The PDK used here is ASAP7 with modified .lib files: the timing, capacitance and power values were changed, while the .lef, .gds and wire RC files are unchanged. All results below are for the modified .lib, and differ from what the original PDK gives.

--- src/rtl/conv_scan_ctrl_pkg.sv ---
// Shared frame geometry defaults and sizing helpers for the convolution scan controller.
package conv_scan_ctrl_pkg;
   localparam int IMG_W_DEF = 320;
   localparam int IMG_H_DEF = 240;
   localparam int AW_DEF    = 17;

   // Counter width for values 0..n-1, never narrower than one bit.
   function automatic int cnt_width(input int n);
      return (n <= 2) ? 1 : $clog2(n);
   endfunction
endpackage

--- src/rtl/conv_scan_ctrl_scan_counter.sv ---
// Raster-order x/y counters plus a running linear address, so no y*IMG_W multiply is needed.
module scan_counter
   import conv_scan_ctrl_pkg::*;
#(
   parameter int IMG_W = IMG_W_DEF,
   parameter int IMG_H = IMG_H_DEF,
   parameter int AW    = AW_DEF
) (
   input  logic          clk,
   input  logic          rst_n,
   input  logic          clear,
   input  logic          en,
   output logic [AW-1:0] addr,
   output logic          last_px,
   output logic          edge_px
);
   localparam int XW = cnt_width(IMG_W);
   localparam int YW = cnt_width(IMG_H);
   localparam logic [XW-1:0] X_MAX = XW'(IMG_W - 1);
   localparam logic [YW-1:0] Y_MAX = YW'(IMG_H - 1);

   logic [XW-1:0] x;
   logic [YW-1:0] y;

   assign last_px = (x == X_MAX) && (y == Y_MAX);
   assign edge_px = (x == '0) || (x == X_MAX) || (y == '0) || (y == Y_MAX);

   always_ff @(posedge clk or negedge rst_n) begin
      if (!rst_n) begin
         x    <= '0;
         y    <= '0;
         addr <= '0;
      end else if (clear) begin
         x    <= '0;
         y    <= '0;
         addr <= '0;
      end else if (en) begin
         // The linear address follows x one-for-one and returns to 0 after the final pixel.
         addr <= last_px ? '0 : addr + AW'(1);
         if (x == X_MAX) begin
            x <= '0;
            y <= (y == Y_MAX) ? '0 : y + YW'(1);
         end else begin
            x <= x + XW'(1);
         end
      end
   end
endmodule

--- src/rtl/conv_scan_ctrl.sv ---
// Walks the processing buffer in raster order and issues one-cycle-latency ALU writes to the frame buffer.
module conv_scan_ctrl
   import conv_scan_ctrl_pkg::*;
#(
   parameter int IMG_W = IMG_W_DEF,
   parameter int IMG_H = IMG_H_DEF,
   parameter int AW    = AW_DEF
) (
   input  logic          CLK100MHZ,
   input  logic          rst_n,
   input  logic          frame_start,
   input  logic          stall,
   output logic [AW-1:0] raddr_alu,
   output logic [AW-1:0] waddr_alu,
   output logic          wen_alu,
   output logic          border,
   output logic          busy,
   output logic          done,
   output logic [1:0]    state_dbg
);
   typedef enum logic [1:0] {
      IDLE    = 2'd0,
      SCAN    = 2'd1,
      DRAIN   = 2'd2,
      DONE_ST = 2'd3
   } state_t;

   if (longint'(IMG_W) * longint'(IMG_H) > (longint'(1) << AW)) begin : g_size_chk
      $error("conv_scan_ctrl: IMG_W*IMG_H does not fit in AW address bits");
   end

   state_t        state, state_n;
   logic [AW-1:0] addr;
   logic          last_px, edge_px, issue, clear;
   logic          wen_q, border_q;
   logic [AW-1:0] waddr_q;

   // Handshake: an address issues only in SCAN with stall low; stall holds every register in place.
   assign issue = (state == SCAN) && !stall;
   assign clear = (state == IDLE) && frame_start;

   scan_counter #(.IMG_W(IMG_W), .IMG_H(IMG_H), .AW(AW)) u_scan_counter (
      .clk     (CLK100MHZ),
      .rst_n   (rst_n),
      .clear   (clear),
      .en      (issue),
      .addr    (addr),
      .last_px (last_px),
      .edge_px (edge_px)
   );

   always_ff @(posedge CLK100MHZ or negedge rst_n) begin
      if (!rst_n) state <= IDLE;
      else        state <= state_n;
   end

   always_comb begin
      state_n = state;
      case (state)
         IDLE:    if (frame_start) state_n = SCAN;
         SCAN:    if (issue && last_px) state_n = DRAIN;
         DRAIN:   if (!stall) state_n = DONE_ST;
         DONE_ST: state_n = IDLE;
         default: state_n = IDLE;
      endcase
   end

   // One-stage read pipeline: the write for an address lands the cycle after it issues.
   always_ff @(posedge CLK100MHZ or negedge rst_n) begin
      if (!rst_n) begin
         wen_q    <= 1'b0;
         waddr_q  <= '0;
         border_q <= 1'b0;
      end else if (!stall) begin
         wen_q <= issue;
         if (issue) begin
            waddr_q  <= addr;
            border_q <= edge_px;
         end
      end
   end

   assign raddr_alu = addr;
   assign waddr_alu = waddr_q;
   assign wen_alu   = wen_q && !stall;
   assign border    = border_q && wen_alu;
   assign busy      = (state != IDLE);
   assign done      = (state == DONE_ST);
   assign state_dbg = state;
endmodule

--- config.mk ---
export PLATFORM = asap7
export DESIGN_NAME = conv_scan_ctrl
export DESIGN_NICKNAME = d
export VERILOG_FILES = /design/src/rtl/conv_scan_ctrl_pkg.sv /design/src/rtl/conv_scan_ctrl_scan_counter.sv /design/src/rtl/conv_scan_ctrl.sv
export SDC_FILE = /design/constraint.sdc
export NUM_CORES = 1
export LEC_CHECK = 0
export ABC_CLOCK_PERIOD_IN_PS = 250
export BUFFER_PORTS_ARGS = -buffer_cell BUFx2_ASAP7_75t_R
export CAP_MARGIN = 20
export CORE_MARGIN = 1.5
export CORE_UTILIZATION = 50
export CORNER = TC
export CTS_BUF_LIST = BUFx8_ASAP7_75t_R
export CTS_CLUSTER_SIZE = 30
export DETAILED_ROUTE_END_ITERATION = 12
export GPL_ROUTABILITY_DRIVEN = 1
export HOLD_SLACK_MARGIN = 10.0
export PLACE_DENSITY = 0.73
export SYNTH_ARGS = -nofsm -noshare
export SYNTH_HDL_FRONTEND = slang
export SYNTH_SLANG_ARGS = --single-unit
export TC_NLDM_LIB_FILES = /design/modified/asap7sc7p5t_AO_RVT_TT_nldm_211120.lib /design/modified/asap7sc7p5t_INVBUF_RVT_TT_nldm_220122.lib /design/modified/asap7sc7p5t_OA_RVT_TT_nldm_211120.lib /design/modified/asap7sc7p5t_SIMPLE_RVT_TT_nldm_211120.lib /design/modified/asap7sc7p5t_SEQ_RVT_TT_nldm_220123.lib
--- constraint.sdc ---
# times in ps, capacitances in fF
create_clock -name CLK100MHZ -period 250 [get_ports CLK100MHZ]
set_input_delay 12.5 -clock CLK100MHZ [delete_from_list [all_inputs] [get_ports CLK100MHZ]]
set_output_delay 12.5 -clock CLK100MHZ [all_outputs]
set_load 10 [all_outputs]
--- asap7_excerpts/config.mk ---
# Some lines of asap7/config.mk
# The design's config.mk overrides what is set with ?=.
export DONT_USE_CELLS          = *x1p*_ASAP7* *xp*_ASAP7*
export DONT_USE_CELLS          += SDF* ICG*
export MIN_ROUTING_LAYER       ?= M2
export MIN_CLK_ROUTING_LAYER   ?= M4
export MAX_ROUTING_LAYER       ?= M7
--- asap7_excerpts/tech.lef ---
# Some lines of asap7/lef/asap7_tech_1x_201209.lef
LAYER M2
  TYPE ROUTING ;
  DIRECTION HORIZONTAL ;
  WIDTH 0.018 ;
  PITCH 0.045 0.036 ;
END M2
LAYER M3
  TYPE ROUTING ;
  DIRECTION VERTICAL ;
  PITCH 0.036 ;
  WIDTH 0.018 ;
END M3
LAYER M4
  TYPE ROUTING ;
  DIRECTION HORIZONTAL ;
  PITCH 0.048 ;
  WIDTH 0.024 ;
END M4
LAYER M5
  TYPE ROUTING ;
  DIRECTION VERTICAL ;
  PITCH 0.048 ;
  WIDTH 0.024 ;
END M5
LAYER M6
  TYPE ROUTING ;
  DIRECTION HORIZONTAL ;
  PITCH 0.064 ;
  WIDTH 0.032 ;
END M6
LAYER M7
  TYPE ROUTING ;
  DIRECTION VERTICAL ;
  PITCH 0.064 ;
  WIDTH 0.032 ;
  TYPE ROUTING ;
  DIRECTION VERTICAL ;
END M7
# Some lines of asap7/lef/asap7sc7p5t_28_R_1x_220121a.lef
SITE asap7sc7p5t
  CLASS CORE ;
  SIZE 0.054 BY 0.270 ;
END asap7sc7p5t
--- asap7_excerpts/setRC.tcl ---
# Some lines of asap7/setRC.tcl
# kohm/um and fF/um, for estimates until the routed wires are extracted.
set_layer_rc -layer M2 -resistance 4.62311E-02 -capacitance 1.84542E-01
set_layer_rc -layer M3 -resistance 3.63251E-02 -capacitance 1.53955E-01
set_layer_rc -layer M4 -resistance 2.03083E-02 -capacitance 1.89434E-01
set_layer_rc -layer M5 -resistance 1.93005E-02 -capacitance 1.71593E-01
set_layer_rc -layer M6 -resistance 1.18619E-02 -capacitance 1.76146E-01
set_layer_rc -layer M7 -resistance 1.25311E-02 -capacitance 1.47030E-01
set_wire_rc -signal -resistance 3.23151E-02 -capacitance 1.73323E-01
set_wire_rc -clock -resistance 5.13971E-02 -capacitance 1.44549E-01
--- asap7_excerpts/modified/cells.lib ---
/* modified .lib (not the original values) */
/* Excerpt of the modified library that the flow read. Cells: for some kinds of gate, the type with
   the most total area after synthesis of the first run. Some cells of the worst setup path after
   layout of the first run are included. Some of that path's arcs have their delay table, with only
   the index points near the path's slews and loads. Where several tables fit an arc's edges, the
   slowest sets its delay; tables that set no delay on this path are left out. Further tables are
   examples, with their first few index points only. All files have the units and conditions of the
   first. Other cells, attributes and tables are omitted. */
/* /design/modified/asap7sc7p5t_AO_RVT_TT_nldm_211120.lib (modified) */
library (asap7sc7p5t_AO_RVT_TT_nldm_211120) {
  delay_model : table_lookup;
  capacitive_load_unit (1,ff);
  leakage_power_unit : "1pW";
  time_unit : "1ps";
  voltage_unit : "1V";
  nom_voltage : 0.7;
  lu_table_template (delay_template_7x7_x1) {
    variable_1 : input_net_transition;
    variable_2 : total_output_net_capacitance;
  }
  cell (AO21x1_ASAP7_75t_R) {
    area : 0.08748;
    leakage_power () {
      value : 266.933;
    }
    pin (Y) {
      direction : output;
      function : "(A1 * A2) + (B)";
      timing () {
        related_pin : "A1";
        timing_sense : positive_unate;
        timing_type : combinational;
        cell_rise (delay_template_7x7_x1) {
          index_1 ("5, 10");
          index_2 ("0.72, 1.44");
          values ( \
            "8.75082, 10.4684", \
            "9.33228, 11.049" \
          );
        }
      }
    }
    pin (A1) {
      direction : input;
      capacitance : 0.528224;
    }
    pin (A2) {
      direction : input;
      capacitance : 0.541519;
    }
    pin (B) {
      direction : input;
      capacitance : 0.5422;
    }
  }
}
/* /design/modified/asap7sc7p5t_INVBUF_RVT_TT_nldm_220122.lib (modified) */
library (asap7sc7p5t_INVBUF_RVT_TT_nldm_211120) {
  lu_table_template (delay_template_7x7_x1) {
    variable_1 : input_net_transition;
    variable_2 : total_output_net_capacitance;
  }
  cell (BUFx2_ASAP7_75t_R) {
    area : 0.0729;
    leakage_power () {
      value : 369.714;
    }
    pin (Y) {
      direction : output;
      function : "A";
      timing () {
        related_pin : "A";
        timing_sense : positive_unate;
        timing_type : combinational;
        cell_rise (delay_template_7x7_x1) {
          index_1 ("5, 10");
          index_2 ("1.44, 2.88");
          values ( \
            "9.5979, 11.477", \
            "10.6054, 12.445" \
          );
        }
      }
    }
    pin (A) {
      direction : input;
      capacitance : 0.55565;
    }
  }
  cell (INVx1_ASAP7_75t_R) {
    area : 0.04374;
    leakage_power () {
      value : 113.061;
    }
    pin (Y) {
      direction : output;
      function : "!A";
      timing () {
        related_pin : "A";
        timing_sense : negative_unate;
        timing_type : combinational;
        cell_rise (delay_template_7x7_x1) {
          index_1 ("5, 10");
          index_2 ("0.72, 1.44");
          values ( \
            "3.72986, 5.31428", \
            "4.69765, 6.27259" \
          );
        }
      }
    }
    pin (A) {
      direction : input;
      capacitance : 0.619928;
    }
  }
}
/* /design/modified/asap7sc7p5t_OA_RVT_TT_nldm_211120.lib (modified) */
library (asap7sc7p5t_OA_RVT_TT_nldm_211120) {
  lu_table_template (delay_template_7x7_x1) {
    variable_1 : input_net_transition;
    variable_2 : total_output_net_capacitance;
  }
  power_lut_template (power_template_7x7_x1) {
    variable_1 : input_transition_time;
    variable_2 : total_output_net_capacitance;
  }
  cell (OA211x2_ASAP7_75t_R) {
    area : 0.11664;
    pin (Y) {
      direction : output;
      function : "(A1 * B * C) + (A2 * B * C)";
      timing () {
        related_pin : "C";
        timing_sense : positive_unate;
        timing_type : combinational;
        when : "(A1 * A2 * B)";
        cell_fall (delay_template_7x7_x1) {
          index_1 ("20, 40");
          index_2 ("1.44, 2.88");
          values ( \
            "30.3149, 33.2482", \
            "35.8373, 38.7663" \
          );
        }
      }
    }
    pin (A1) {
      direction : input;
      capacitance : 0.507616;
    }
    pin (A2) {
      direction : input;
      capacitance : 0.537584;
    }
    pin (B) {
      direction : input;
      capacitance : 0.409564;
    }
    pin (C) {
      direction : input;
      capacitance : 0.420632;
    }
  }
  cell (OA21x2_ASAP7_75t_R) {
    area : 0.10206;
    leakage_power () {
      value : 330.749;
    }
    pin (Y) {
      direction : output;
      function : "(A1 * B) + (A2 * B)";
      timing () {
        related_pin : "A2";
        timing_sense : positive_unate;
        timing_type : combinational;
        cell_fall (delay_template_7x7_x1) {
          index_1 ("10, 20, 40, 80");
          index_2 ("5.76, 11.52");
          values ( \
            "24.6983, 31.9788", \
            "26.9763, 34.2449", \
            "31.3416, 38.5677", \
            "37.8678, 45.3208" \
          );
        }
      }
      internal_power () {
        related_pin : "B";
        when : "(!A1 * A2)";
        rise_power (power_template_7x7_x1) {
          index_1 ("5, 10, 20");
          index_2 ("1.44, 2.88, 5.76");
          values ( \
            "0.245434, 0.257294, 0.269328", \
            "0.240201, 0.251704, 0.264045", \
            "0.234288, 0.239614, 0.253017" \
          );
        }
      }
    }
    pin (A1) {
      direction : input;
      capacitance : 0.576871;
    }
    pin (A2) {
      direction : input;
      capacitance : 0.608287;
    }
    pin (B) {
      direction : input;
      capacitance : 0.59556;
    }
  }
}
/* /design/modified/asap7sc7p5t_SIMPLE_RVT_TT_nldm_211120.lib (modified) */
library (asap7sc7p5t_SIMPLE_RVT_TT_nldm_211120) {
  lu_table_template (delay_template_7x7_x1) {
    variable_1 : input_net_transition;
    variable_2 : total_output_net_capacitance;
  }
  power_lut_template (power_template_7x7_x1) {
    variable_1 : input_transition_time;
    variable_2 : total_output_net_capacitance;
  }
  cell (AND3x1_ASAP7_75t_R) {
    area : 0.08748;
    leakage_power () {
      value : 273.06;
    }
    pin (Y) {
      direction : output;
      function : "(A * B * C)";
      timing () {
        related_pin : "A";
        timing_sense : positive_unate;
        timing_type : combinational;
        cell_rise (delay_template_7x7_x1) {
          index_1 ("5, 10, 20");
          index_2 ("0.72, 1.44");
          values ( \
            "13.361, 15.6682", \
            "14.1514, 16.4875", \
            "15.8997, 18.1687" \
          );
        }
      }
    }
    pin (A) {
      direction : input;
      capacitance : 0.743091;
    }
    pin (B) {
      direction : input;
      capacitance : 0.696799;
    }
    pin (C) {
      direction : input;
      capacitance : 0.695885;
    }
  }
  cell (NAND2x1_ASAP7_75t_R) {
    area : 0.08748;
    leakage_power () {
      value : 187.033;
    }
    pin (Y) {
      direction : output;
      function : "(!A) + (!B)";
      timing () {
        related_pin : "A";
        timing_sense : negative_unate;
        timing_type : combinational;
        cell_rise (delay_template_7x7_x1) {
          index_1 ("5, 10, 20");
          index_2 ("0.72, 1.44, 2.88");
          values ( \
            "5.91495, 7.60454, 10.9", \
            "6.89272, 8.63778, 11.9222", \
            "8.9779, 10.6901, 14.0152" \
          );
        }
      }
    }
    pin (A) {
      direction : input;
      capacitance : 1.36645;
    }
    pin (B) {
      direction : input;
      capacitance : 1.36666;
    }
  }
  cell (NOR2x1_ASAP7_75t_R) {
    area : 0.08748;
    leakage_power () {
      value : 124.735;
    }
    pin (Y) {
      direction : output;
      function : "(!A * !B)";
      timing () {
        related_pin : "A";
        timing_sense : negative_unate;
        timing_type : combinational;
        cell_rise (delay_template_7x7_x1) {
          index_1 ("5, 10");
          index_2 ("0.72, 1.44, 2.88");
          values ( \
            "6.83716, 8.90402, 12.9758", \
            "7.94484, 10.028, 14.1209" \
          );
        }
      }
    }
    pin (A) {
      direction : input;
      capacitance : 1.33181;
    }
    pin (B) {
      direction : input;
      capacitance : 1.35285;
    }
  }
  cell (OR2x2_ASAP7_75t_R) {
    area : 0.08748;
    pin (Y) {
      direction : output;
      function : "(A) + (B)";
      timing () {
        related_pin : "A";
        timing_sense : positive_unate;
        timing_type : combinational;
        cell_fall (delay_template_7x7_x1) {
          index_1 ("10, 20, 40, 80");
          index_2 ("2.88, 5.76");
          values ( \
            "25.281, 30.4021", \
            "27.6255, 32.7433", \
            "31.8343, 37.0083", \
            "38.1477, 43.474" \
          );
        }
      }
    }
    pin (A) {
      direction : input;
      capacitance : 0.461112;
    }
    pin (B) {
      direction : input;
      capacitance : 0.473895;
    }
  }
  cell (OR3x1_ASAP7_75t_R) {
    area : 0.08748;
    leakage_power () {
      value : 168.925;
    }
    pin (Y) {
      direction : output;
      function : "(A) + (B) + (C)";
      internal_power () {
        related_pin : "C";
        rise_power (power_template_7x7_x1) {
          index_1 ("5, 10, 20");
          index_2 ("0.72, 1.44, 2.88");
          values ( \
            "0.0985304, 0.102653, 0.10621", \
            "0.0948975, 0.0989434, 0.103145", \
            "0.0911163, 0.0942798, 0.0977371" \
          );
        }
      }
    }
    pin (A) {
      direction : input;
      capacitance : 0.538273;
    }
    pin (B) {
      direction : input;
      capacitance : 0.503286;
    }
    pin (C) {
      direction : input;
      capacitance : 0.503547;
    }
  }
  cell (OR4x1_ASAP7_75t_R) {
    area : 0.10206;
    pin (Y) {
      direction : output;
      function : "(A) + (B) + (C) + (D)";
      timing () {
        related_pin : "C";
        timing_sense : positive_unate;
        timing_type : combinational;
        cell_fall (delay_template_7x7_x1) {
          index_1 ("20, 40");
          index_2 ("1.44, 2.88, 5.76");
          values ( \
            "38.8166, 44.7467, 54.6873", \
            "42.2773, 48.1977, 58.1185" \
          );
        }
      }
    }
    pin (A) {
      direction : input;
      capacitance : 0.542519;
    }
    pin (B) {
      direction : input;
      capacitance : 0.502188;
    }
    pin (C) {
      direction : input;
      capacitance : 0.498477;
    }
    pin (D) {
      direction : input;
      capacitance : 0.516181;
    }
  }
  cell (TIEHIx1_ASAP7_75t_R) {
    area : 0.04374;
    leakage_power () {
      value : 1.63091;
    }
    pin (H) {
      direction : output;
      function : "1";
    }
  }
  cell (XNOR2x2_ASAP7_75t_R) {
    area : 0.16038;
    leakage_power () {
      value : 430.497;
    }
    pin (Y) {
      direction : output;
      function : "(A * B) + (!A * !B)";
      timing () {
        related_pin : "A";
        timing_sense : positive_unate;
        timing_type : combinational;
        when : "B";
        cell_rise (delay_template_7x7_x1) {
          index_1 ("5, 10");
          index_2 ("1.44, 2.88");
          values ( \
            "14.9705, 17.4971", \
            "15.7599, 18.286" \
          );
        }
      }
    }
    pin (A) {
      direction : input;
      capacitance : 1.05047;
    }
    pin (B) {
      direction : input;
      capacitance : 1.01558;
    }
  }
}
/* /design/modified/asap7sc7p5t_SEQ_RVT_TT_nldm_220123.lib (modified) */
library (asap7sc7p5t_SEQ_RVT_TT_nldm_220123) {
  lu_table_template (delay_template_7x7) {
    variable_1 : input_net_transition;
    variable_2 : total_output_net_capacitance;
  }
  power_lut_template (passive_power_template_7x1) {
    variable_1 : input_transition_time;
  }
  cell (DFFASRHQNx1_ASAP7_75t_R) {
    area : 0.37908;
    leakage_power () {
      value : 796.412;
    }
    pin (QN) {
      direction : output;
      function : "IQN";
      timing () {
        related_pin : "CLK";
        timing_sense : non_unate;
        timing_type : rising_edge;
        cell_fall (delay_template_7x7) {
          index_1 ("5, 10, 20");
          index_2 ("2.88, 5.76");
          values ( \
            "41.674, 50.0001", \
            "42.7461, 51.0722", \
            "44.8298, 53.1574" \
          );
        }
      }
    }
    pin (CLK) {
      direction : input;
      capacitance : 0.560108;
      internal_power () {
        when : "(!D * !RESETN * !SETN * !QN)";
        rise_power (passive_power_template_7x1) {
          index_1 ("5, 10");
          values ( \
            "0.267014, 0.264108" \
          );
        }
      }
    }
    pin (D) {
      direction : input;
      capacitance : 0.679632;
    }
    pin (RESETN) {
      direction : input;
      capacitance : 0.895146;
    }
    pin (SETN) {
      direction : input;
      capacitance : 1.30613;
    }
    ff (IQN,IQNN) {
      clear : "!SETN";
      clocked_on : "CLK";
      next_state : "!D";
      preset : "!RESETN";
    }
  }
}
The following results are with the modified .lib, not the original.
[The excerpt's cells in the synthesized netlist of the first run]
Cells by type
  DFFASRHQNx1: count 55, area 20.849 µm²
  OR3x1: count 35, area 3.062 µm²
  OA21x2: count 26, area 2.654 µm²
  INVx1: count 45, area 1.968 µm²
  AND3x1: count 20, area 1.750 µm²
  BUFx2: count 18, area 1.312 µm²
  OR4x1: count 12, area 1.225 µm²
  OA211x2: count 8, area 0.933 µm²
  NAND2x1: count 10, area 0.875 µm²
  OR2x2: count 9, area 0.787 µm²
  AO21x1: count 8, area 0.700 µm²
  NOR2x1: count 8, area 0.700 µm²
  XNOR2x2: count 4, area 0.642 µm²
  TIEHIx1: count 1, area 0.044 µm²
  types not in the excerpt (11): count 45, area 5.161 µm²
  all cells: count 304, area 42.661 µm²

[Slew, load and delay along the final worst setup path of the first run]
Extracted parasitics: loads include the wires, and delays are computed at the effective capacitance, not at the whole load.
Start of the path
  path kind: register -> register
  clock arrival at the launching flip-flop: 28.5 ps
Arcs
  DFFASRHQNx1: timing arc CLK -> QN, edge in and out rise -> fall, wire delay to the input 0.0 ps, slew at the input 13.4 ps, load 3.40 fF, arc delay 44.8 ps, output arrival 73.3 ps
  OR4x1: timing arc C -> Y, edge in and out fall -> fall, wire delay to the input 0.3 ps, slew at the input 26.4 ps, load 1.83 fF, arc delay 41.5 ps, output arrival 115.1 ps
  OR4x1: timing arc C -> Y, edge in and out fall -> fall, wire delay to the input 0.2 ps, slew at the input 20.1 ps, load 2.88 fF, arc delay 44.5 ps, output arrival 159.7 ps
  OR2x2: timing arc A -> Y, edge in and out fall -> fall, wire delay to the input 0.6 ps, slew at the input 26.7 ps, load 4.76 fF, arc delay 32.1 ps, output arrival 192.4 ps
  OA21x2: timing arc A2 -> Y, edge in and out fall -> fall, wire delay to the input 0.6 ps, slew at the input 21.7 ps, load 6.07 fF, arc delay 27.2 ps, output arrival 220.2 ps
  OA211x2: timing arc C -> Y, edge in and out fall -> fall, wire delay to the input 1.0 ps, slew at the input 20.5 ps, load 0.80 fF, arc delay 29.1 ps, output arrival 250.4 ps
End of the path
  arrival: 250.4 ps
  required time: 273.7 ps
  setup slack: 23.3 ps

The following results are with the modified .lib, not the original.
==> impl_metrics.json, run 1 <==
{
  "power.density_cell_area_nw_per_um2": 20340,
  "max-slew-margin-rel_pct": 42.32,
  "run_status": "completed",
  "max_slew.worst_pin.slew_ps": 184.6,
  "die_area_sq_um": 149.7,
  "cp.depth": 5,
  "final.fill_count": 454,
  "post-synth-top-area-fraction_pct": 48.87,
  "class_of_the_tightest_hold_or_removal_check": "in2async",
  "cell_types_occupying_the_most_area_after_synthesis": "DFFASRHQNx1_ASAP7_75t_R 49%, OR3x1_ASAP7_75t_R 7.2%, OA21x2_ASAP7_75t_R 6.2%, OAI21x1_ASAP7_75t_R 4.6%, INVx1_ASAP7_75t_R 4.6%",
  "per_instance_average_area_after_synthesis_sq_um": 0.1403,
  "vias_per_cell": 6.490,
  "htree_levels": 2,
  "grt.overflow.total": 0,
  "critical_path.reg2reg.startpoint": "u_scan_counter.x[4]",
  "setup_viol_count_final": 0,
  "timing.setup.tns_ps": 0,
  "clock_tree.buffer_depth": 2,
  "horizontal_die_dimension_microns": 12.24,
  "worst-path-buf-inv": 0,
  "fin_crit_sh_pct": 90.68,
  "area_growth_syn_to_layout_pct": 19.96,
  "ys.warnings.count": 1,
  "critical_path.startpoint": "u_scan_counter.x[4]",
  "drive_gt1_share_pct": 30.02,
  "path_common_cell": "OR4x1_ASAP7_75t_R",
  "nets": 406,
  "detailed_place_hpwl_microns": 577.8,
  "route.detailed.wl_per_inst_microns": 1.740,
  "grt_max_degree": 56,
  "synth_seq_cells": 55,
  "r2r.worst_path.cells": 5,
  "finalClockSkew_ps": 3.268,
  "clock_tree.root_cell": "BUFx8_ASAP7_75t_R",
  "worst_path_dominant_cell_family": "simple AND/OR/NAND/NOR gates",
  "cts-resized-gates": 0,
  "first_pass_detailed_route_iteration_total": 3,
  "postSynthCellCount": 304,
  "top_level_ports": 44,
  "gp_routability_congestion": 0.5621,
  "design_area_sq_um": 51.18,
  "critPathLaunchType": "register",
  "final-hold-violation-count": 0,
  "dr_total_vias": 3044,
  "timing.critical_path.to_type": "register",
  "first_global_vias": 2803,
  "cp_slowest_stage_delay_ps": 45,
  "clk_transition_reported_paths_ps": 14,
  "synth.distinct_cells": 25,
  "synth.yosys.seq_area_share_pct": 48.87,
  "dr.first_iter.drc_count": 119,
  "clock_sink_count": 55,
  "final_period_minus_worst_setup_slack_ps": 226.7,
  "rr_endpoint": "u_scan_counter.addr[9]",
  "die_height_microns": 12.24,
  "antenna_cells_inserted": 0,
  "drt_drc_violations_left": 0,
  "drv_cap": 0,
  "global_route.usage.total_pct": 6.759,
  "leakage_uw": 0.08120,
  "port_buffers": 43,
  "clock.fmax_mhz": 4411,
  "path_max_fanout": 8,
  "timing.critical_path.arrival_ps": 250,
  "timing.critical_path.cells": "OR4x1 > OR4x1 > OR2x2 > OA21x2 > OA211x2",
  "numCtsBuffers": 5,
  "wire_length_of_the_first_global_routing_pass_mm": 1.348,
  "final-max-slew-violation-count": 0,
  "peak_supply_drop_mv": 5.910,
  "start_util_pct": 52.16,
  "master_of_the_slowest_instance_on_the_critical_path": "DFFASRHQNx1_ASAP7_75t_R",
  "fp.coreArea_sq_um": 81.79,
  "clock_latency_ps": 29,
  "worst-endpoint-required_ps": 274,
  "synth_top_cell_by_area": "DFFASRHQNx1_ASAP7_75t_R",
  "final_antenna_net_count": 0,
  "worst-r2r-setup-slack_ps": 23,
  "grt_setup_unrepaired": "false",
  "crit_end": "u_scan_counter.addr[9]",
  "tritoncts": "built",
  "rows": 33,
  "critPathKind": "reg2reg",
  "post_synth_instance_area_sq_um": 42.66,
  "placedInstanceArea_sq_um": 49.56,
  "detail_route.wirelength_microns": 816
}
[sequential cells by signal, summed over array words and instances (netlist names)]
signal and cells:
waddr_alu 17, state_dbg 2, wen_q 1, u_scan_counter.x 9
border_q 1, u_scan_counter.y 8, u_scan_counter.addr 17
[through the flow]
step / hold WS, ps / cells / power, uW / worst slack (ps) / utilization [%]
after floorplan: -0.6208 / 358 / 746.6 / 28.41 / -
after global placement: 31.27 / 458 / 831.7 / 31.64 / 60.59
final: 8.870 / 469 / 1041 / 23.29 / 62.57
after CTS: 17.39 / 469 / 1045 / 27.46 / 62.57
after global routing: 14.78 / 469 / 1072 / 19.16 / 62.57
after detailed placement: 31.21 / 458 / 834.7 / 29.75 / 60.59
[power by group]
group          switching, uW  internal [uW]
Combinational            264            182
Clock                    106            103
Sequential              72.7            313
Total                    443            598
[Yosys cell counts (all sizes together)]
| cell type | instances |
|---|---|
| OAI21 | 17 |
| OR3 | 35 |
| OA211 | 8 |
| NOR3 | 3 |
| TIEHI | 1 |
| XOR2 | 1 |
| NAND3 | 1 |
| AO21 | 8 |
| AOI211 | 1 |
| OR5 | 2 |
| NOR2 | 8 |
| OR4 | 12 |
| BUF | 21 |
| AND2 | 7 |
| AND5 | 1 |
| DFFASRHQN | 55 |
| AND3 | 20 |
| XNOR2 | 4 |
| AND4 | 5 |
| OA21 | 26 |
| AOI21 | 4 |
| OR2 | 9 |
| INV | 45 |
| NAND2 | 10 |
[routing by layer]
metal,track usage (%),vias up,routed length [microns]
M6,0,0,0
M5,1.561,0,22
M1,-,1160,-
M4,2.367,23,85
M7,0,-,0
M3,13.28,166,382
M2,15.78,1695,326
[logic make-up (layout without fill, tap and decap cells)]
logic type      count (synthesis)  in the layout  synth area share [%]
flops                          55             55                 48.87
other cells                     1             55                0.1025
compound gates                 64             64                 16.20
xor+xnor                        5              5                 1.880
buf+inv                        66            111                 8.305
simple gates                  113            113                 24.64
[worst min-delay path by stage]
stage | from | to | slack [ps] | cells past startpoint
5_1_grt | rst_n | u_scan_counter.x[3] | 15 | 1
3_3_place_gp | stall | wen_q | 31 | 3
2_1_floorplan | rst_n | border_q | -0.6 | 0
3_5_place_dp | stall | wen_q | 31 | 3
4_1_cts | frame_start | state_dbg[0] | 17 | 3
6_report | rst_n | u_scan_counter.x[3] | 9 | 1
[worst register-to-register path: stages, from the launching register on]
cell	delay [ps]
DFFASRHQNx1_ASAP7_75t_R	45
OR4x1_ASAP7_75t_R	42
OR4x1_ASAP7_75t_R	45
OR2x2_ASAP7_75t_R	33
OA21x2_ASAP7_75t_R	28
OA211x2_ASAP7_75t_R	30
[final cells by class]
class / count / area, sq um / area share (%)
clock buffers: 5 / 0.8748 / 1.709
clock inverters: 3 / 0.5249 / 1.026
inverters: 45 / 1.968 / 3.846
multi-input cells: 182 / 18.23 / 35.61
flip-flops and latches: 55 / 20.85 / 40.74
well taps: 66 / 1.925 / 3.761
tie cells: 55 / 2.406 / 4.701
repair buffers: 58 / 4.403 / 8.604
[what timing repair did]
item,4_1_cts,5_1_grt
hold endpoints to repair,2,0
setup buffers,0,0
setup endpoints to repair,0,0
hold buffers,3,0
[placed cells by master, fill, tap and decap left out, drive strengths merged, types with 4 or more instances in the layout]
cell type and instances:
BUF 63, AND3 20, NAND2 10, OA21 26, INV 47, DFFASRHQN 55, OAI21 17, AO21 8
TIEHI 55, OR4 12, AOI21 4, OR2 9, AND2 7, OR3 35, OA211 8, NOR2 8
AND4 5, XNOR2 4
(Power assumes the default switching activity.)
==> inputs of run 2 (changes only) <==
ABC_CLOCK_PERIOD_IN_PS = 230   (was 250)
clock period = 230 ps   (was 250 ps; I/O delays follow)
The following results are with the modified .lib, not the original.
==> run 2 against run 1 <==
  * Power rose by 11%
  * Cell count rose by 2.1%
  * Worst hold slack improved by 1.5 ps
  * Register-to-register slack got worse by 17 ps
  * Core utilization rose by 0.71 points
  * Critical path type unchanged
  * Critical endpoint is now u_scan_counter.addr[15]
  * Largest cell class unchanged
  * Largest power group unchanged
==> impl_metrics.json, run 2 (same netlist as run 1, synthesis figures left out) <==
{
  "run_status": "completed",
  "grt_max_degree": 56,
  "die_area_sq_um": 149.7,
  "global_route.usage.total_pct": 6.707,
  "rows": 33,
  "final-hold-violation-count": 0,
  "critPathLaunchType": "register",
  "numCtsBuffers": 5,
  "routed-wl-m4_microns": 73,
  "leakage_uw": 0.08449,
  "finish.cell_count_without_fillers": 479,
  "port_buffers": 43,
  "fin_crit_sh_pct": 97.18,
  "commonest_cells_after_routing_fill_and_taps_aside": "55 x DFFASRHQNx1_ASAP7_75t_R, 55 x TIEHIx1_ASAP7_75t_R, 45 x INVx1_ASAP7_75t_R, 45 x BUFx2_ASAP7_75t_R, 35 x OR3x1_ASAP7_75t_R",
  "max_slew.worst_pin.slew_ps": 181.6,
  "critPathKind": "reg2reg",
  "dr.first_iter.drc_count": 84,
  "drv_cap": 0,
  "vias_per_cell": 6.361,
  "timing.setup.tns_ps": 0,
  "peak_supply_drop_mv": 6.966,
  "final_period_minus_worst_setup_slack_ps": 223.5,
  "clock_latency_ps": 29,
  "switching_share_pct": 41.11,
  "power_switching_uw": 473.4,
  "cp_slowest_stage_delay_ps": 44,
  "fp.coreArea_sq_um": 81.79,
  "worst_path_dominant_cell_family": "simple AND/OR/NAND/NOR gates",
  "timing.hold.worst.start": "stall",
  "post-cts-setup-buffers": 0,
  "tritoncts": "built",
  "clock_tree.buffer_depth": 2,
  "number_of_placed_cells_counting_well_taps": 469,
  "path_max_fanout": 9,
  "final-max-slew-violation-count": 0,
  "worst-endpoint-required_ps": 253,
  "clock_sink_count": 55,
  "dr_total_vias": 3047,
  "grt_setup_unrepaired": "false",
  "clk_transition_reported_paths_ps": 14,
  "setup_viol_count_final": 0,
  "max-slew-margin-rel_pct": 43.24,
  "power.density_cell_area_nw_per_um2": 22250,
  "path_common_cell": "OR4x1_ASAP7_75t_R",
  "area_growth_syn_to_layout_pct": 21.33,
  "final_antenna_net_count": 0,
  "p_comb_share_pct": 47.1,
  "wire_length_of_the_first_global_routing_pass_mm": 1.336,
  "clock.fmax_mhz": 4474,
  "timing.critical_path.arrival_ps": 247,
  "first_pass_detailed_route_iteration_total": 2,
  "power_frac_clock_pct": 18.4,
  "start_util_pct": 52.16,
  "master_of_the_slowest_instance_on_the_critical_path": "OR4x1_ASAP7_75t_R",
  "clock_tree.root_cell": "BUFx8_ASAP7_75t_R",
  "m2_wl_microns": 319,
  "critical_path.startpoint": "u_scan_counter.x[5]",
  "route.detailed.wl_per_inst_microns": 1.668,
  "class_of_the_tightest_hold_or_removal_check": "in2reg",
  "fin_util_pct": 63.28,
  "worst-path-buf-inv": 0,
  "timing.critical_path.cells": "OR4x1 > OR4x1 > OR2x2 > OA21x2 > OA211x2",
  "first_global_vias": 2794,
  "drt_drc_violations_left": 0,
  "detailed_place_hpwl_microns": 587.4,
  "m3_length_microns": 382,
  "horizontal_die_dimension_microns": 12.24,
  "grt.overflow.total": 0,
  "htree_levels": 2,
  "nets": 416,
  "detail_route.wirelength_microns": 799,
  "power_uw": 1152,
  "die_height_microns": 12.24,
  "finalClockSkew_ps": 3.061,
  "timing.critical_path.to_type": "register",
  "seq_power_share_pct": 34.4,
  "critical_path.reg2reg.startpoint": "u_scan_counter.x[5]",
  "top_level_ports": 44,
  "gp_routability_congestion": 0.5556,
  "power_report.internal_total_uw": 678.2,
  "drive_gt1_share_pct": 31.72,
  "antenna_cells_inserted": 0
}
[run 2: changes by cell type in the layout (fill, tap and decap cells not counted)]
cell                      delta
INVx4_ASAP7_75t_R            -1
BUFx2_ASAP7_75t_R            -1
BUFx3_ASAP7_75t_R           +11
INVx2_ASAP7_75t_R            +2
INVx5_ASAP7_75t_R            +1
CKINVDCx5p33_ASAP7_75t_R     -1
INVx6_ASAP7_75t_R            -1
[run 2: layer usage]
layer / vias to the layer above / GRT usage (%) / part of all wire [%]
M5: 0 / 1.451 / 2.9
M1: 1180 / - / -
M4: 26 / 2.287 / 9.1
M6: 0 / 0 / 0
M3: 156 / 13.16 / 48
M2: 1685 / 15.82 / 40
M7: - / 0 / 0
[run 2: final cells by class]
cell class	count	area, sq um
Fill cell	474	30.03
Sequential cell	55	20.85
Multi-Input combinational cell	182	18.23
Timing Repair Buffer	68	5.293
Tie cell	55	2.406
Inverter	45	1.968
Tap cell	66	1.925
Clock buffer	5	0.8748
Clock inverter	3	0.2187
[run 2: power by group through the flow]
stage	logic (uW)	registers, uW	clock network, uW
after floorplan	404	407	0
after global placement	540	400	0
after detailed placement	543	402	0
after CTS	545	397	215
after global routing	563	402	223
final	543	397	212
[run 2: repair_timing]
action / 4_1_cts / 5_1_grt
resized for setup: 0 / 0
hold buffers: 2 / 0
endpoints found under the hold margin: 2 / 0
endpoints found under the setup margin: 0 / 2
[run 2: per-stage QoR]
stage / area [sq um] / hold slack (ps) / worst slack [ps]
2_1_floorplan: 45.02 / -1.621 / 8.406
3_3_place_gp: 50.52 / 31.75 / 10.91
3_5_place_dp: 50.52 / 31.45 / 9.288
4_1_cts: 51.76 / 10.31 / 6.520
5_1_grt: 51.76 / 10.76 / 1.149
6_report: 51.76 / 10.39 / 6.493
[run 2: worst paths after layout]
path	end	slack [ps]	depth (start not counted)
worst max-delay path	u_scan_counter.addr[15]	6	5
worst max register to register	u_scan_counter.addr[15]	6	5
worst min-delay path	wen_q	10	4
worst min register to register	u_scan_counter.x[5]	39	1
min in group asynchronous	u_scan_counter.x[7]	14	1
max in group asynchronous	waddr_alu[10]	173	1
[run 2: tightest hold or removal path: cells and delay by family]
kind,cells,cell delay [ps]
AO/OA/AOI/OAI,1,6
buffers and inverters,3,28
==> inputs of run 3 (changes only) <==
ABC_AREA = 1   (was not set)
The following results are with the modified .lib, not the original.
==> run 3 against run 2 <==
  * First-iteration DRC count fell by 7.1%
  * Design area rose by 5.4%
  * Clock power about the same
  * Routed wire length grew 5.8%
  * Area after synthesis up 8.1%
  * Global-route usage decreased by 0.093 points
  * Critical endpoint is now u_scan_counter.y[2]
  * Largest cell class unchanged
==> impl_metrics.json, run 3 <==
{
  "run_status": "completed",
  "fin_crit_sh_pct": 81.98,
  "master_of_the_slowest_instance_on_the_critical_path": "DFFASRHQNx1_ASAP7_75t_R",
  "max-slew-margin-rel_pct": 47.85,
  "drt_drc_violations_left": 0,
  "dr_total_vias": 3197,
  "start_util_pct": 51.07,
  "timing.critical_path.to_type": "register",
  "clock_tree.buffer_depth": 2,
  "synthArstFlopShare_pct": 100.0,
  "numCtsBuffers": 5,
  "cell_types_occupying_the_most_area_after_synthesis": "DFFASRHQNx1_ASAP7_75t_R 45%, INVx1_ASAP7_75t_R 7.5%, AND3x1_ASAP7_75t_R 7.2%, AO21x1_ASAP7_75t_R 6.6%, AND2x2_ASAP7_75t_R 5.3%",
  "path_max_fanout": 14,
  "route.detailed.wl_per_inst_microns": 1.616,
  "final-max-slew-violation-count": 0,
  "power_uw": 1588,
  "ctsHoldBuffers": 2,
  "per_instance_average_area_after_synthesis_sq_um": 0.1318,
  "timing.hold.worst.start": "stall",
  "wire_length_of_the_first_global_routing_pass_mm": 1.407,
  "critPathLaunchType": "register",
  "worst-endpoint-required_ps": 248,
  "grt_setup_unrepaired": "false",
  "area_growth_syn_to_layout_pct": 18.24,
  "post-cts-setup-buffers": 0,
  "clk_transition_reported_paths_ps": 13,
  "clock_latency_ps": 29,
  "htree_levels": 2,
  "postSynthCellCount": 350,
  "post_synth_instance_area_sq_um": 46.13,
  "gp_routability_congestion": 0.5858,
  "timing.critical_path.arrival_ps": 206,
  "peak_supply_drop_mv": 11.35,
  "timing.critical_path.cells": "AND3x4 > INVx4 > NAND2x2 > INVx3 > AOI21x1 > BUFx3 > AO21x1 > NAND2x1 > INVx2",
  "horizontal_die_dimension_microns": 12.61,
  "top_level_ports": 44,
  "grt_max_degree": 56,
  "port_buffers": 43,
  "critPathKind": "reg2reg",
  "postSynth.topFlopCell": "DFFASRHQNx1_ASAP7_75t_R",
  "final_antenna_net_count": 0,
  "r2r.worst_path.cells": 9,
  "m3_length_microns": 409,
  "clock_sink_count": 55,
  "rr_endpoint": "u_scan_counter.y[2]",
  "clock.fmax_mhz": 5304,
  "synth_top_cell_by_area": "DFFASRHQNx1_ASAP7_75t_R",
  "drive_gt1_share_pct": 23.62,
  "first_global_vias": 2954,
  "detailed_place_hpwl_microns": 649.8,
  "cts-resized-gates": 0,
  "die_height_microns": 12.61,
  "commonest_cells_after_routing_fill_and_taps_aside": "79 x INVx1_ASAP7_75t_R, 55 x DFFASRHQNx1_ASAP7_75t_R, 55 x TIEHIx1_ASAP7_75t_R, 45 x BUFx2_ASAP7_75t_R, 38 x AND3x1_ASAP7_75t_R",
  "ys.warnings.count": 1,
  "cp_slowest_stage_delay_ps": 47,
  "vias_per_cell": 6.113,
  "dr.first_iter.drc_count": 78,
  "worst-r2r-setup-slack_ps": 41,
  "grt.overflow.total": 0,
  "die_area_sq_um": 158.9,
  "worstHoldPathCells": 4,
  "final_period_minus_worst_setup_slack_ps": 188.6,
  "rows": 35,
  "class_of_the_tightest_hold_or_removal_check": "in2reg",
  "synth.yosys.seq_area_share_pct": 45.20,
  "detail_route.wirelength_microns": 845,
  "synth.most_common_cell": "INVx1_ASAP7_75t_R",
  "endpoint_worst_hold": "wen_q",
  "power.density_cell_area_nw_per_um2": 29120,
  "tritoncts": "built",
  "critical_path.reg2reg.startpoint": "state_dbg[0]",
  "finalClockSkew_ps": 2.800,
  "final.fill_count": 493,
  "leakage_uw": 0.09263,
  "max_slew.worst_pin.slew_ps": 166.9,
  "m2_wl_microns": 342,
  "global_route.usage.total_pct": 6.614,
  "timing.setup.tns_ps": 0,
  "ys_top_cells_by_count": "79 x INVx1_ASAP7_75t_R, 55 x DFFASRHQNx1_ASAP7_75t_R, 38 x AND3x1_ASAP7_75t_R",
  "routed-wl-m4_microns": 75,
  "final-hold-violation-count": 0,
  "post-synth-top-area-fraction_pct": 45.20,
  "synth_seq_cells": 55,
  "first_pass_detailed_route_iteration_total": 4,
  "setup_viol_count_final": 0,
  "synth.distinct_cells": 30,
  "drv_cap": 0,
  "fp.coreArea_sq_um": 90.32,
  "antenna_cells_inserted": 0,
  "final_common_cell": "INVx1_ASAP7_75t_R",
  "nets": 456,
  "clock_tree.root_cell": "BUFx8_ASAP7_75t_R"
}
## run 3: cell types whose count changed after synthesis, moves of 18 or more
cell | previous run | this run
AND2x2_ASAP7_75t_R | 7 | 28
AND3x1_ASAP7_75t_R | 20 | 38
AO21x1_ASAP7_75t_R | 8 | 35
INVx1_ASAP7_75t_R | 45 | 79
OA21x2_ASAP7_75t_R | 26 | 4
OR3x1_ASAP7_75t_R | 35 | 1
## run 3: power breakdown
group | switching, uW | internal (uW)
combinational | 614 | 298
clock | 107 | 109
sequential | 82.6 | 377
## run 3: cell type report
type	count	area, sq um	share of cell area, %
flip-flops and latches	55	20.85	38.23
clock inverters	3	0.2187	0.4010
multi-input cells	198	20.47	37.53
tie cells	55	2.406	4.411
well taps	70	2.041	3.742
clock buffers	5	0.8748	1.604
repair buffers	50	3.718	6.816
inverters	87	3.966	7.271
## run 3: worst max-delay path by stage
stage | from | to | slack (ps)
2_1_floorplan | state_dbg[0] | u_scan_counter.y[7] | 59
3_3_place_gp | state_dbg[0] | u_scan_counter.y[1] | 49
3_5_place_dp | state_dbg[0] | u_scan_counter.y[2] | 46
4_1_cts | state_dbg[0] | u_scan_counter.y[2] | 44
5_1_grt | state_dbg[0] | u_scan_counter.y[2] | 34
6_report | state_dbg[0] | u_scan_counter.y[2] | 41
## run 3: kinds of logic after synthesis
group | count (synthesis) | synth area share [%]
xor gates and xnor gates | 2 | 0.6953
DFF | 55 | 45.20
and+or+nand+nor | 118 | 24.49
buffers and inverters | 96 | 10.34
AOI/OAI and AO/OA | 78 | 19.18
other | 1 | 0.09482
## run 3: metrics by stage
stage                     hold WS, ps  instances  setup slack (ps)  instance area (sq um)  utilization [%]
after floorplan                -1.621        404             58.87                  48.49                -
after global placement          25.96        513             48.67                  53.30            59.02
after detailed placement        26.30        513             45.67                  53.30            59.02
after CTS                       13.99        523             44.13                  54.54            60.39
after global routing            13.36        523             33.69                  54.54            60.39
final                           13.04        523             41.45                  54.54            60.39
## run 3: worst max-delay path: cells and delay by family (launching register included)
kind            cells  cell delay [ps]
buf+inv             4               40
simple gates        3               39
flops               1               47
compound gates      2               42
## run 3: routing by layer
metal	global-route usage [%]	vias to the layer above	share of wire [%]
M4	1.965	28	8.9
M1	-	1254	-
M2	15.97	1751	40
M7	0	-	0
M6	0	0	0
M3	12.94	164	48
M5	1.414	0	2.0
